File: src/rtl/fp32_pkg.sv
// rtl/fp32_pkg.sv - shared FP32 type codes, FSM states and constants for the FP unit
package fp32_pkg;

  typedef enum logic [1:0] {
    T_NUM = 2'd0,
    T_NAN = 2'd1,
    T_ZER = 2'd2,
    T_INF = 2'd3
  } fp_type_t;

  typedef enum logic [2:0] {
    S_IDLE  = 3'd0,
    S_CLASS = 3'd1,
    S_SETUP = 3'd2,
    S_DIV   = 3'd3,
    S_NORM  = 3'd4,
    S_ROUND = 3'd5,
    S_PACK  = 3'd6
  } state_t;

  localparam int          FP_EXP_BIAS = 127;
  localparam logic [30:0] FP_INF_MAG  = 31'h7F800000;
  localparam logic [30:0] FP_QNAN_MAG = 31'h7FC00000;

endpackage

File: src/rtl/fp32_divider_if.sv
// rtl/fp32_divider_if.sv - ready/done operand bus of the FP divider (flags with FP_DIV_FLAGS_EN)
interface fp32_divider_if;
  logic        ready;
  logic [31:0] op1;
  logic [31:0] op2;
  logic [31:0] res;
  logic        done;
`ifdef FP_DIV_FLAGS_EN
  logic [4:0]  flags;
`endif

  modport master (
    output ready, output op1, output op2,
    input  res,   input  done
`ifdef FP_DIV_FLAGS_EN
    , input flags
`endif
  );

  modport slave (
    input  ready, input  op1, input  op2,
    output res,   output done
`ifdef FP_DIV_FLAGS_EN
    , output flags
`endif
  );
endinterface

File: src/rtl/fp32_classify.sv
// rtl/fp32_classify.sv - classifies an FP32 operand as number, NaN, zero (subnormals flushed) or infinity
module fp32_classify
  import fp32_pkg::*;
(
  input  logic [31:0] op,
  output fp_type_t    kind
);
  logic unused_sign;
  assign unused_sign = op[31];

  always_comb begin
    kind = T_NUM;
    if (op[30:23] == 8'hFF)
      kind = (op[22:0] == 23'd0) ? T_INF : T_NAN;
    else if (op[30:23] == 8'h00)
      kind = T_ZER;
  end
endmodule

File: src/rtl/fp32_divider.sv
// rtl/fp32_divider.sv - multi-cycle restoring FP32 divider, res = op1 / op2
// Optional status flags are built only when FP_DIV_FLAGS_EN is defined.
module fp32_divider
  import fp32_pkg::*;
#(
  parameter logic [30:0] QNAN_MAG = FP_QNAN_MAG,
  parameter int          EXP_BIAS = FP_EXP_BIAS
) (
  input  logic           clk,
  input  logic           rst,
  fp32_divider_if.slave  bus
);
  state_t            state, state_n;
  logic              sign;
  logic [7:0]        e1, e2;
  logic [22:0]       f1, f2;
  fp_type_t          t1, t2, class_type, res_type, final_type;
  logic signed [9:0] exp_r;
  logic [24:0]       rem, rem_nxt;
  logic [25:0]       q;
  logic [4:0]        cnt;
  logic [23:0]       mant, m2;
  logic [24:0]       mant_sum;
  logic              guard, sticky, ge;
  logic [31:0]       res_r;
  logic              done_r;

  fp32_classify u_class1 (.op({1'b0, e1, f1}), .kind(t1));
  fp32_classify u_class2 (.op({1'b0, e2, f2}), .kind(t2));

  always_comb begin
    class_type = T_NUM;
    if (t1 == T_NAN || t2 == T_NAN || (t1 == T_ZER && t2 == T_ZER) || (t1 == T_INF && t2 == T_INF))
      class_type = T_NAN;
    else if (t1 == T_INF || t2 == T_ZER)
      class_type = T_INF;
    else if (t1 == T_ZER || t2 == T_INF)
      class_type = T_ZER;
  end

  // Range check happens only at PACK so NORM/ROUND adjustments are included.
  always_comb begin
    m2         = {1'b1, f2};
    ge         = (rem >= {1'b0, m2});
    rem_nxt    = ge ? (rem - {1'b0, m2}) : rem;
    mant_sum   = {1'b0, mant} + {24'd0, guard};
    final_type = res_type;
    if (res_type == T_NUM) begin
      if (exp_r <= 10'sd0)
        final_type = T_ZER;
      else if (exp_r >= 10'sd255)
        final_type = T_INF;
    end
  end

  always_comb begin
    state_n = state;
    case (state)
      S_IDLE:  if (bus.ready) state_n = S_CLASS;
      S_CLASS: state_n = (class_type == T_NUM) ? S_SETUP : S_PACK;
      S_SETUP: state_n = S_DIV;
      S_DIV:   if (cnt == 5'd0) state_n = S_NORM;
      S_NORM:  state_n = S_ROUND;
      S_ROUND: state_n = S_PACK;
      S_PACK:  state_n = S_IDLE;
      default: state_n = S_IDLE;
    endcase
  end

  always_ff @(posedge clk) begin
    if (rst)
      state <= S_IDLE;
    else
      state <= state_n;
  end

  always_ff @(posedge clk) begin
    if (rst) begin
      sign     <= 1'b0;
      e1       <= 8'd0;
      e2       <= 8'd0;
      f1       <= 23'd0;
      f2       <= 23'd0;
      res_type <= T_NUM;
      exp_r    <= 10'sd0;
      rem      <= 25'd0;
      q        <= 26'd0;
      cnt      <= 5'd0;
      mant     <= 24'd0;
      guard    <= 1'b0;
      sticky   <= 1'b0;
      res_r    <= 32'd0;
      done_r   <= 1'b0;
    end else begin
      done_r <= 1'b0;
      case (state)
        S_IDLE: if (bus.ready) begin
          sign <= bus.op1[31] ^ bus.op2[31];
          e1   <= bus.op1[30:23];
          e2   <= bus.op2[30:23];
          f1   <= bus.op1[22:0];
          f2   <= bus.op2[22:0];
        end
        S_CLASS: res_type <= class_type;
        S_SETUP: begin
          exp_r <= 10'({2'b00, e1} - {2'b00, e2} + 10'(EXP_BIAS));
          rem   <= {2'b01, f1};
          q     <= 26'd0;
          cnt   <= 5'd25;
        end
        S_DIV: begin
          q   <= {q[24:0], ge};
          rem <= {rem_nxt[23:0], 1'b0};
          if (cnt != 5'd0) cnt <= cnt - 5'd1;
        end
        S_NORM: begin
          sticky <= (rem != 25'd0);
          if (q[25]) begin
            mant  <= q[25:2];
            guard <= q[1];
          end else begin
            mant  <= q[24:1];
            guard <= q[0];
            exp_r <= exp_r - 10'sd1;
          end
        end
        S_ROUND: begin
          if (mant_sum[24]) begin
            mant  <= 24'h800000;
            exp_r <= exp_r + 10'sd1;
          end else begin
            mant  <= mant_sum[23:0];
          end
        end
        S_PACK: begin
          done_r <= 1'b1;
          case (final_type)
            T_ZER:   res_r <= {sign, 31'd0};
            T_INF:   res_r <= {sign, FP_INF_MAG};
            T_NAN:   res_r <= {sign, QNAN_MAG};
            default: res_r <= {sign, exp_r[7:0], mant[22:0]};
          endcase
        end
        default: ;
      endcase
    end
  end

  assign bus.res  = res_r;
  assign bus.done = done_r;

`ifdef FP_DIV_FLAGS_EN
  logic       div_zero;
  logic [4:0] flags_r;

  always_ff @(posedge clk) begin
    if (rst) begin
      div_zero <= 1'b0;
      flags_r  <= 5'd0;
    end else begin
      if (state == S_CLASS)
        div_zero <= (t1 == T_NUM) && (t2 == T_ZER);
      if (state == S_PACK)
        flags_r <= {final_type == T_NAN,
                    div_zero,
                    (res_type == T_NUM) && (final_type == T_INF),
                    (res_type == T_NUM) && (final_type == T_ZER),
                    (res_type == T_NUM) && (guard | sticky)};
    end
  end

  assign bus.flags = flags_r;
`endif
endmodule

File: src/flat_wrapper.sv
// flat-port wrapper written by rule: the top's interface ports become plain ports
module fp32_divider_flat import fp32_pkg::*;
#(
  parameter logic [30:0] QNAN_MAG = FP_QNAN_MAG,
  parameter int          EXP_BIAS = FP_EXP_BIAS
)
  (clk, rst, bus_ready, bus_op1, bus_op2, bus_res, bus_done);
  fp32_divider_if bus_i ();
  input  logic clk;
  input  logic rst;
  input wire logic [$bits(bus_i.ready)-1:0] bus_ready;
  input wire logic [$bits(bus_i.op1)-1:0] bus_op1;
  input wire logic [$bits(bus_i.op2)-1:0] bus_op2;
  output wire logic [$bits(bus_i.res)-1:0] bus_res;
  output wire logic [$bits(bus_i.done)-1:0] bus_done;
  assign bus_i.ready = bus_ready;
  assign bus_i.op1 = bus_op1;
  assign bus_i.op2 = bus_op2;
  assign bus_res = bus_i.res;
  assign bus_done = bus_i.done;
  fp32_divider #(.QNAN_MAG(QNAN_MAG), .EXP_BIAS(EXP_BIAS)) u_core (.clk(clk), .rst(rst), .bus(bus_i));
endmodule
File: config.mk
export PLATFORM = asap7
export DESIGN_NAME = fp32_divider_flat
export DESIGN_NICKNAME = d
export VERILOG_FILES = /design/src/rtl/fp32_pkg.sv /design/src/rtl/fp32_divider_if.sv /design/src/rtl/fp32_classify.sv /design/src/rtl/fp32_divider.sv /design/src/flat_wrapper.sv
export SDC_FILE = /design/constraint.sdc
export NUM_CORES = 1
export LEC_CHECK = 0
export BUFFER_PORTS_ARGS = -buffer_cell BUFx2_ASAP7_75t_R
export CORE_ASPECT_RATIO = 0.9
export CORE_MARGIN = 1
export CORE_UTILIZATION = 30
export CORNER = BC
export DETAILED_ROUTE_END_ITERATION = 8
export PLACE_DENSITY_LB_ADDON = 0.05
export REMOVE_ABC_BUFFERS = 1
export SYNTH_ARGS = -nofsm -noshare
export SYNTH_HDL_FRONTEND = slang
export SYNTH_HIERARCHICAL = 1
export SYNTH_MINIMUM_KEEP_SIZE = 0
export SYNTH_SLANG_ARGS = --single-unit
File: constraint.sdc
# times in ps, capacitances in fF
create_clock -name clk -period 610 [get_ports clk]
set_clock_uncertainty 10 [all_clocks]
set_input_delay 30.5 -clock clk [delete_from_list [all_inputs] [get_ports clk]]
set_output_delay 30.5 -clock clk [all_outputs]
set_load 2 [all_outputs]
==> results of run 1 <==
==> final cells by class <==
class,count,area (µm²),share of cell area
multi-input cells,977,105,0.515
clock buffers,20,6.62,0.0323
well taps,211,6.15,0.0300
flip-flops and latches,192,56.0,0.273
repair buffers,295,21.7,0.106
clock inverters,12,2.13,0.0104
inverters,155,6.79,0.0332
==> power by group <==
group	internal [W]	switching, W
sequential	0.000563	0.0000696
clock	0.000333	0.000234
combinational	0.000544	0.000433
==> worst max-delay path, stage by stage, from the launching register on <==
cell	delay, ps
DFFHQNx1	58
INVx1	37
OR3x1	69
INVx1	79
FAx1	46
INVx1	21
OA21x2	22
AO21x1	21
OR4x1	27
AO32x1	24
XNOR2x2	20
OAI21x1	8
OA211x2	23
==> Yosys cell counts (2+ instances only) <==
cell type | count | area share
OR4x1 | 23 | 0.013
XOR2x2 | 10 | 0.0091
OAI22x1 | 18 | 0.015
DFFHQNx1 | 192 | 0.32
AND3x1 | 39 | 0.019
AO221x1 | 7 | 0.0058
NAND2x1 | 69 | 0.034
AO33x2 | 3 | 0.0025
OR2x4 | 2 | 0.0013
OR2x2 | 9 | 0.0045
INVx1 | 155 | 0.039
AOI21x1 | 17 | 0.011
OA21x2 | 100 | 0.058
BUFx2 | 96 | 0.040
OA222x2 | 7 | 0.0070
NOR2x1 | 57 | 0.028
OA22x2 | 3 | 0.0025
OR5x1 | 10 | 0.0066
AND2x2 | 95 | 0.047
FAx1 | 3 | 0.0035
OAI21x1 | 23 | 0.015
AO22x1 | 11 | 0.0082
MAJx2 | 13 | 0.0097
OA211x2 | 118 | 0.078
BUFx4f | 2 | 0.0013
AOI22x1 | 2 | 0.0017
AO222x2 | 3 | 0.0030
AO21x1 | 127 | 0.063
AND5x1 | 2 | 0.0013
OR3x2 | 4 | 0.0023
NAND3x1 | 2 | 0.0018
AO32x1 | 23 | 0.015
OR3x1 | 66 | 0.033
XNOR2x2 | 81 | 0.074
OR3x4 | 2 | 0.0015
AOI211x1 | 6 | 0.0060
BUFx3 | 2 | 0.0010
AND4x1 | 16 | 0.0093
==> metal layers <==
metal / part of all wire / wire length (µm)
M2: 0.47 / 2200
M3: 0.47 / 2190
M4: 0.043 / 200
M5: 0.017 / 81
M6: 0 / 0
M7: 0 / 0
==> cells by family after synthesis <==
family	count (synthesis)	synth area share
AND/OR/NAND/NOR	398	0.206
XOR/XNOR	91	0.0830
other	1	0.000249
buffers and inverters	256	0.0815
AO/OA/AOI/OAI	472	0.297
flip-flops	192	0.319
adder cells (fa/ha/maj)	16	0.0132
==> worst min path at each step <==
stage | to | startpoint | slack (ps) | depth (start not counted)
finish | u_core/q[20] | rst | 4 | 2
global route | u_core/q[20] | rst | 0.4 | 2
CTS | u_core/q[17] | rst | 1 | 2
detailed placement | u_core/mant[23] | u_core/mant[23] | 32 | 1
global placement | u_core/mant[23] | u_core/mant[23] | 32 | 1
floorplan | u_core/cnt[1] | rst | 15 | 1
==> metrics by stage <==
stage          instances  area [µm²]
6_report            1862         205
5_1_grt             1862         205
4_1_cts             1862         205
3_5_place_dp        1642         182
3_3_place_gp        1642         182
2_1_floorplan       1324         168
==> sequential cells by signal, indices dropped and copies added, names as in the netlist <==
signal and cells:
u_core/e1 8, u_core/rem 25, u_core/f1 23, u_core/state 3
u_core/bus.res 32, u_core/mant 24, u_core/e2 8, u_core/guard 1
u_core/exp_r 10, u_core/bus.done 1, u_core/cnt 5, u_core/res_type 2
u_core/sign 1, u_core/f2 23, u_core/q 26
==> placed cells by master, fill, tap and decap left out, types with 39 or more instances in the layout <==
master | netlist | final
AND2x2 | 95 | 95
AND3x1 | 39 | 39
AO21x1 | 127 | 127
BUFx2 | 96 | 287
DFFHQNx1 | 192 | 192
INVx1 | 155 | 154
NAND2x1 | 69 | 68
NOR2x1 | 57 | 57
OA211x2 | 118 | 118
OA21x2 | 100 | 100
OR3x1 | 66 | 66
XNOR2x2 | 81 | 81
==> metrics.md, run 1 <==
| Metric | Value |
|---|---|
| Critical path required time | 653 ps |
| Worst setup startpoint | u_core/state[1] |
| Ports | 100 |
| Total Power | 0.00218 W |
| Crit Path Class | reg -> reg |
| Fin Hold WS | 4.29 ps |
| Top_reg_cell synth | DFFHQNx1 |
| DP HPWL | 3.22 mm |
| Post-synth cell types | 46 |
| Pwr dens | 10600 nW/µm² |
| Drt via density | 7.41 |
| CTS tree | built |
| Worst Reg2Reg Path Length in Cells | 12 |
| GR Layer Usage M2 | 0.204 |
| Postcts setup bufs | 0 |
| Clk slew on worst S/H paths | 13 ps |
| Clk sinks | 192 |
| Core area | 577 µm² |
| Die X | 27.5 µm |
| Fin. Hold Viols | 0 |
| Async SR Flop Fraction | 0 |
| GRT M3 Usage | 0.159 |
| # rows | 84 |
| RSZ-0062 raised after global routing | false |
| Nets@finish | 1708 |
| Global placer's final weighted congestion | 0.566 |
| Grt peak-use layer | M2 |
| IO buf count | 99 |
| R2R Path Start | u_core/state[1] |
| Hold-fix buffers at CTS | 188 |
| Clock Latency Late Sink | 65 ps |
| Peak VDD IR | 0.00309 V |
| Clock buffer depth | 2 |
| CP Max Fanout | 18 |
| Final period util | 0.802 |
| Setup crit end kind | flip-flop |
| Fmax | 2.04 GHz |
| Setup-failing EPs final | 0 |
| Vias | 13800 |
| Outcome | complete, no violations |
| First-pass DRT Iterations | 4 |
| Crit path arrival time | 532 ps |
| Final worst slack | 121 ps |
| Die area | 687 µm² |
| First-pass GRT wire length | 6.99 mm |
| HP Class | in -> reg |
| Min Tclk post-route | 489 ps |
| Clock root buffer | BUFx8 |
| Critical Path Start Type | flip-flop |
| Synthesized area | 176 µm² |
| Max-cap viol count | 0 |
| H-tree depth | 4 |
| Yosys warns | 35 |
| Antenna Nets Post-Route | 0 |
| Post-CTS sizing | 0 |
| Worst-Margin Slew | 208 ps |
| Pre-CTS WS | 117 ps |
| #FFs+latches synth | 192 |
| DIE HEIGHT | 25.0 µm |
| Utilization after layout | 0.355 |
| Routed WL | 4.68 mm |
| 1st-iter DRT viols | 299 |
| Seq/Total Area, Yosys | 0.319 |
| LEAKAGE | 137 nW |
| Setup TNS | 0 ps |
| Fillers | 2876 |
| Share of layout cells above drive strength 1 | 0.474 |
| Layout area overhead | 16.5% |
| Slack of the worst reg-to-reg path | 121 ps |
| Post-Syn Instances | 1426 |
| Largest net degree at the start of global routing | 83 |
| M4 usage | 0.0162 |
| CP endpoint | u_core/exp_r[8] |
| Final Max Slew Viols | 0 |
| Critical R2R Capture | u_core/exp_r[8] |
| Mean Syn Cell Area | 0.123 µm² |
| Tot GR Track Use | 0.0820 |
| Grt total ovfl | 0 |
| Vias in the first global route | 12600 |
| Slew HR | 0.351 |
| Initial Util | 0.305 |
| Ant. Diodes | 0 |
| CTS Buf Count | 17 |
| # DRC | 0 |
| Wirelength per Cell | 2.51 µm |
No activity file was read; power rests on OpenSTA's default activity.
==> run 2, diff against run 1 <==
--- a/config.mk
+++ b/config.mk
@@ -5,6 +5,7 @@
 export SDC_FILE = /design/constraint.sdc
 export NUM_CORES = 1
 export LEC_CHECK = 0
+export ABC_AREA = 1
 export BUFFER_PORTS_ARGS = -buffer_cell BUFx2_ASAP7_75t_R
 export CORE_ASPECT_RATIO = 0.9
 export CORE_MARGIN = 1
==> constraint.sdc (replaced) <==
# times in ps, capacitances in fF
create_clock -name clk -period 440 [get_ports clk]
set_clock_uncertainty 10 [all_clocks]
set_input_delay 22 -clock clk [delete_from_list [all_inputs] [get_ports clk]]
set_output_delay 22 -clock clk [all_outputs]
set_load 2 [all_outputs]
==> metrics.md, run 2 <==
| Metric | Value |
|---|---|
| HP Class | in -> reg |
| Post-Syn Instances | 1571 (+10%) |
| Worst-Margin Slew | 164 ps (-43.4 ps) |
| Yosys top cell by area | DFFHQNx1 |
| Sw Share | 0.428 (+0.0891) |
| Max-cap viol count | 0 (unchanged) |
| CTS Buf Count | 17 (unchanged) |
| Min Tclk post-route | 318 ps (-171 ps) |
| Fmax | 3.15 GHz (+54%) |
| First-pass GRT wire length | 7.07 mm (+1.1%) |
| Async SR Flop Fraction | 0 (unchanged) |
| Pwr dens | 21100 nW/µm² (+98%) |
| CTS tree | built |
| Initial Util | 0.302 (-0.00264) |
| Die X | 28.2 µm (+2.5%) |
| DIE HEIGHT | 25.6 µm (+2.5%) |
| Vias | 13900 (+0.63%) |
| Slack of the worst reg-to-reg path | 122 ps (about the same) |
| Drt via density | 6.58 (-11%) |
| Seq/Total Area, Yosys | 0.302 (-0.0166) |
| Routed WL | 4.59 mm (-2.0%) |
| Clock root buffer | BUFx8 |
| DP HPWL | 3.25 mm (+0.95%) |
| Yosys warns | 35 (unchanged) |
| Setup TNS | 0 ps (unchanged) |
| Clock buffer depth | 2 (unchanged) |
| IO buf count | 99 (unchanged) |
| Wirelength per Cell | 2.17 µm (-13%) |
| Clk slew on worst S/H paths | 13 ps (about the same) |
| Global placer's final weighted congestion | 0.558 (-1.5%) |
| Grt total ovfl | 0 (unchanged) |
| Setup-failing EPs final | 0 (unchanged) |
| Antenna Nets Post-Route | 0 (unchanged) |
| Post-synth cell types | 39 (-15%) |
| #FFs+latches synth | 192 (unchanged) |
| Power Internal | 0.00266 W (+85%) |
| Leading cell type in the layout, fill and taps excluded | BUFx2 |
| Critical Path Start Type | flip-flop |
| Layout area overhead | 19.1% |
| Top_reg_cell synth | DFFHQNx1 |
| Crit Path Class | reg -> reg |
| Critical path required time | 480 ps (-174 ps) |
| # DRC | 0 (unchanged) |
| Fin. Hold Viols | 0 (unchanged) |
| Top cell type's share of synthesized area | 0.302 (-0.0166) |
| Final period util | 0.722 (-0.0799) |
| Share of layout cells above drive strength 1 | 0.417 (-0.0570) |
| Synth cell count leaders | 226 x INVx1, 192 x DFFHQNx1, 191 x OA21x2 |
| Die area | 722 µm² (+5.1%) |
| Top cells by area, synth | DFFHQNx1 30%, OA21x2 11%, NAND2x1 7.6% |
| Clock Latency Late Sink | 64 ps (about the same) |
| Tot GR Track Use | 0.0784 (-0.00369) |
| Psw | 0.00199 W (+170%) |
| Ant. Diodes | 0 (unchanged) |
| CP Max Fanout | 17 (-1) |
| RSZ-0062 raised after global routing | false |
| 1st-iter DRT viols | 250 (-16%) |
| Final Max Slew Viols | 0 (unchanged) |
| LEAKAGE | 144 nW (+4.6%) |
| Most frequent cell after synthesis | INVx1 |
| Nets@finish | 1949 (+14%) |
| Logic pwr share | 0.612 (+0.163) |
| First-pass DRT Iterations | 4 (unchanged) |
| Core area | 614 µm² (+6.4%) |
| R2R Path Start | u_core/state[2] |
| Min-delay src | rst |
| Crit path arrival time | 357 ps (-175 ps) |
| Synthesized area | 185 µm² (+5.5%) |
| Largest net degree at the start of global routing | 64 (-23%) |
| Clock share of power | 0.164 (-0.096) |
| Post-CTS sizing | 0 (unchanged) |
| Largest register FFs | 32 (unchanged) |
| # rows | 87 (+3.6%) |
| H-tree depth | 4 (unchanged) |
| Most frequent cells in the layout | 354 x BUFx2, 225 x INVx1, 192 x DFFHQNx1 |
| Peak VDD IR | 0.00547 V (+77%) |
| Mean Syn Cell Area | 0.118 µm² (-4.2%) |
| Worst setup startpoint | u_core/state[2] |
| Total Power | 0.00466 W (+110%) |
| Setup crit end kind | flip-flop |
| Slew HR | 0.486 (+0.136) |
| Ports | 100 (unchanged) |
| Outcome | complete, no violations |
| Vias in the first global route | 13300 (+5.7%) |
| Sequential power share | 0.224 (-0.067) |
| Clk sinks | 192 (unchanged) |
| Fin Hold WS | 3.83 ps (-0.465 ps) |
-- run 2: metrics by stage --
stage | instance area, µm² | instances | setup WS, ps | util
finish | 221 | 2109 | 122 | 0.360
global route | 221 | 2109 | 110 | 0.360
CTS | 221 | 2109 | 120 | 0.360
detailed placement | 195 | 1826 | 126 | 0.317
global placement | 195 | 1826 | 129 | 0.317
floorplan | 179 | 1491 | 8.40 | -
-- run 2: final timing paths --
path	to	cells after the start
worst max-delay path	u_core/exp_r[7]	12
worst min register to register	u_core/mant[7]	1
worst max register to register	u_core/exp_r[7]	12
worst min-delay path	u_core/bus.res[14]	4
-- run 2: cell families (layout without fill, tap and decap cells) --
kind of cell / Yosys count / in the layout / share of synthesized area
other: 1 / 0 / 0.000236
AND/OR/NAND/NOR: 450 / 450 / 0.225
XOR/XNOR: 67 / 67 / 0.0580
adder cells (fa/ha/maj): 9 / 9 / 0.00755
AO/OA/AOI/OAI: 538 / 538 / 0.317
flip-flops: 192 / 192 / 0.302
buffers and inverters: 314 / 635 / 0.0898
-- run 2: repair_timing --
action                                  in CTS  in global routing
endpoints found under the setup margin       0                  0
hold endpoints to repair                    90                  0
hold buffers                               252                  0
setup buffers                                0                  0
-- run 2: area by class of cell --
cell class              instances  area, µm²
fillers                      3220        393
multi-input cells            1064        113
flip-flops and latches        192       56.0
repair buffers                369       27.3
inverters                     235       10.5
clock buffers                  24       6.87
well taps                     218       6.36
clock inverters                 7      0.948
-- run 2: power groups by stage --
stage                     logic, W  clock network (W)  registers (W)
final                      0.00285           0.000762        0.00104
after global routing       0.00300           0.000798        0.00106
after CTS                  0.00287           0.000779        0.00105
after detailed placement   0.00276                  0        0.00107
after global placement     0.00277                  0        0.00107
after floorplan            0.00246                  0        0.00104
-- run 2: critical path, cell delays in order (launching register included) --
cell      delay, ps
DFFHQNx1         66
INVx4            14
NAND2x2          13
NOR2x2           30
BUFx3            38
XOR2x2           31
NAND2x1          16
NOR2x1           11
AO21x1           19
XOR2x1           19
NOR2x1            9
AOI21x1          10
AOI21x1          11
-- run 2: layer usage --
layer / track usage / vias up / wire, µm
M7: 0 / - / 0
M6: 0 / 0 / 0
M5: 0.0196 / 0 / 85
M4: 0.0164 / 77 / 181
M3: 0.146 / 361 / 2070
M2: 0.200 / 7713 / 2250
M1: - / 5728 / -
==> run 3, diff against run 2 <==
==> constraint.sdc (replaced) <==
# times in ps, capacitances in fF
create_clock -name clk -period 270 [get_ports clk]
set_clock_uncertainty 10 [all_clocks]
set_input_delay 13.5 -clock clk [delete_from_list [all_inputs] [get_ports clk]]
set_output_delay 13.5 -clock clk [all_outputs]
set_load 2 [all_outputs]
==> metrics.md, run 3 (synthesis results as in run 2) <==
| Metric | Value |
|---|---|
| Setup TNS | 0 ps (unchanged) |
| DP HPWL | 3.36 mm (+3.3%) |
| Fin. Hold Viols | 0 (unchanged) |
| 1st-iter DRT viols | 158 (-37%) |
| Die X | 28.2 µm (unchanged) |
| CTS Buf Count | 17 (unchanged) |
| Tot GR Track Use | 0.0809 (+0.00258) |
| Total Power | 0.00784 W (+69%) |
| Global placer's final weighted congestion | 0.561 (+0.68%) |
| CP endpoint | u_core/rem[16] |
| RSZ-0062 raised after global routing | true |
| # rows | 87 (unchanged) |
| Slew HR | 0.507 (+0.0207) |
| Fmax | 3.85 GHz (+22%) |
| Wirelength per Cell | 2.13 µm (-1.9%) |
| Outcome | complete, no violations |
| Setup crit end kind | flip-flop |
| Vias | 14500 (+4.8%) |
| First-pass DRT Iterations | 4 (unchanged) |
| Largest register FFs | 32 (unchanged) |
| Min Tclk post-route | 260 ps (-58.1 ps) |
| Die area | 722 µm² (unchanged) |
| Clock root buffer | BUFx8 |
| Crit Path Class | reg -> reg |
| Final Max Slew Viols | 0 (unchanged) |
| Drt via density | 6.49 (-1.3%) |
| Critical Path, Cell by Cell | INVx2 -> NOR2x1 -> AO21x1 -> OAI21x1 -> AOI21x1 -> OAI21x1 -> NOR2x2 -> BUFx6f -> AND2x2 -> AO21x1 -> AOI21x1 |
| Critical R2R Capture | u_core/rem[16] |
| Clk slew on worst S/H paths | 12 ps (about the same) |
| Critical Path Start Type | flip-flop |
| Ant. Diodes | 0 (unchanged) |
| Crit path largest cell delay | 47 ps (-18 ps) |
| Most frequent cells in the layout | 411 x BUFx2, 225 x INVx1, 192 x DFFHQNx1 |
| CTS tree | built |
| IO buf count | 99 (unchanged) |
| DIE HEIGHT | 25.6 µm (unchanged) |
| Antenna Nets Post-Route | 0 (unchanged) |
| Worst setup startpoint | u_core/rem[14] |
| Pwr dens | 33800 nW/µm² (+60%) |
| H-tree depth | 4 (unchanged) |
| Final worst slack | 10.5 ps (-112 ps) |
| HP Class | in -> reg |
| Layout area overhead | 25.3% |
| Initial Util | 0.302 (unchanged) |
| Largest net degree at the start of global routing | 64 (unchanged) |
| Critical path's slowest cell | DFFHQNx1 |
| Worst-Margin Slew | 158 ps (-6.63 ps) |
| LEAKAGE | 155 nW (+7.9%) |
| Critical path required time | 311 ps (-169 ps) |
| Slack of the worst reg-to-reg path | 10 ps (-112 ps) |
| Worst Reg2Reg Path Length in Cells | 11 (-1) |
| Critical path's top delay family | compound AO/OA/AOI/OAI gates |
| R2R Path Start | u_core/rem[14] |
| Routed WL | 4.78 mm (+4.2%) |
| Leading cell type in the layout, fill and taps excluded | BUFx2 |
| M3 Wirelength | 2.16 mm (+4.5%) |
| Buf+Inv Stages, Crit Path | 2 (unchanged) |
| Max-cap viol count | 0 (unchanged) |
| M4 routed wirelength | 222 µm (+23%) |
| # DRC | 0 (unchanged) |
| Crit path arrival time | 300 ps (-57 ps) |
| WP depth | 11 (-1) |
| Pre-CTS WS | 0.865 ps (-125 ps) |
| Fin Hold WS | 4.61 ps (+0.777 ps) |
| Share of layout cells above drive strength 1 | 0.456 (+0.0387) |
| Setup-failing EPs final | 0 (unchanged) |
| Nets@finish | 2079 (+6.7%) |
| WL M2 | 2.31 mm (+2.8%) |
| Grt total ovfl | 0 (unchanged) |
| Clock buffer depth | 2 (unchanged) |
| Vias in the first global route | 13700 (+3.3%) |
| CP Max Fanout | 11 (-6) |
| Clock Latency Late Sink | 63 ps (about the same) |
| Core area | 614 µm² (unchanged) |
| Peak VDD IR | 0.00772 V (+41%) |
| Clk sinks | 192 (unchanged) |
| Final period util | 0.961 (+0.239) |
| Ports | 100 (unchanged) |
| First-pass GRT wire length | 7.30 mm (+3.2%) |
==> run 3: stage by stage <==
| stage | area (µm²) | std cells | utilization |
|---|---|---|---|
| 4_1_cts | 231 | 2234 | 0.377 |
| 3_3_place_gp | 201 | 1888 | 0.327 |
| 3_5_place_dp | 201 | 1888 | 0.327 |
| 2_1_floorplan | 179 | 1491 | - |
| 6_report | 232 | 2240 | 0.378 |
| 5_1_grt | 232 | 2240 | 0.378 |
==> run 3: worst min-delay path by stage <==
stage                      startpoint           endpoint  slack [ps]  cells after the start
after floorplan                   rst  u_core/bus.res[0]          -2                      1
after global placement    bus_op1[17]      u_core/f1[17]          21                      2
after detailed placement   bus_op2[1]       u_core/f2[1]          21                      2
after CTS                 bus_op1[12]      u_core/f1[12]        0.05                      6
after global routing      bus_op2[19]      u_core/f2[19]           1                      6
final                     bus_op1[12]      u_core/f1[12]           5                      6
==> run 3: layer usage <==
| metal | part of all wire | track usage | vias up |
|---|---|---|---|
| M1 | - | - | 5986 |
| M5 | 0.017 | 0.0170 | 0 |
| M7 | 0 | 0 | - |
| M3 | 0.45 | 0.152 | 413 |
| M4 | 0.046 | 0.0176 | 74 |
| M6 | 0 | 0 | 0 |
| M2 | 0.48 | 0.207 | 8072 |
==> run 3: layout make-up <==
type                       count  area (µm²)
clock inverter                13        2.04
timing repair buffer         499        38.7
sequential                   192        56.0
fill                        3184         382
multi-input combinational   1064         113
clock buffer                  19        5.77
inverter                     235        10.5
tap                          218        6.36
==> run 3: power breakdown <==
part           leakage (nW)  switching (W)  internal [W]
combinational           117        0.00267       0.00234
sequential             31.4       0.000178       0.00147
clock                  6.99       0.000530      0.000657
==> run 3: worst register-to-register path, stage delays in order (launching register included) <==
cell and delay (ps):
DFFHQNx1 47, INVx2 14, NOR2x1 15, AO21x1 25, OAI21x1 20, AOI21x1 12, OAI21x1 16, NOR2x2 19
BUFx6f 21, AND2x2 23, AO21x1 17, AOI21x1 9
==> run 3: what timing repair did <==
| item | in CTS | in global routing |
|---|---|---|
| setup buffers | 2 | 6 |
| pin swaps | 4 | 10 |
| hold endpoints to repair | 107 | 0 |
| endpoints found under the setup margin | 1 | 14 |
| hold buffers | 312 | 0 |
| gates resized for setup | 0 | 3 |
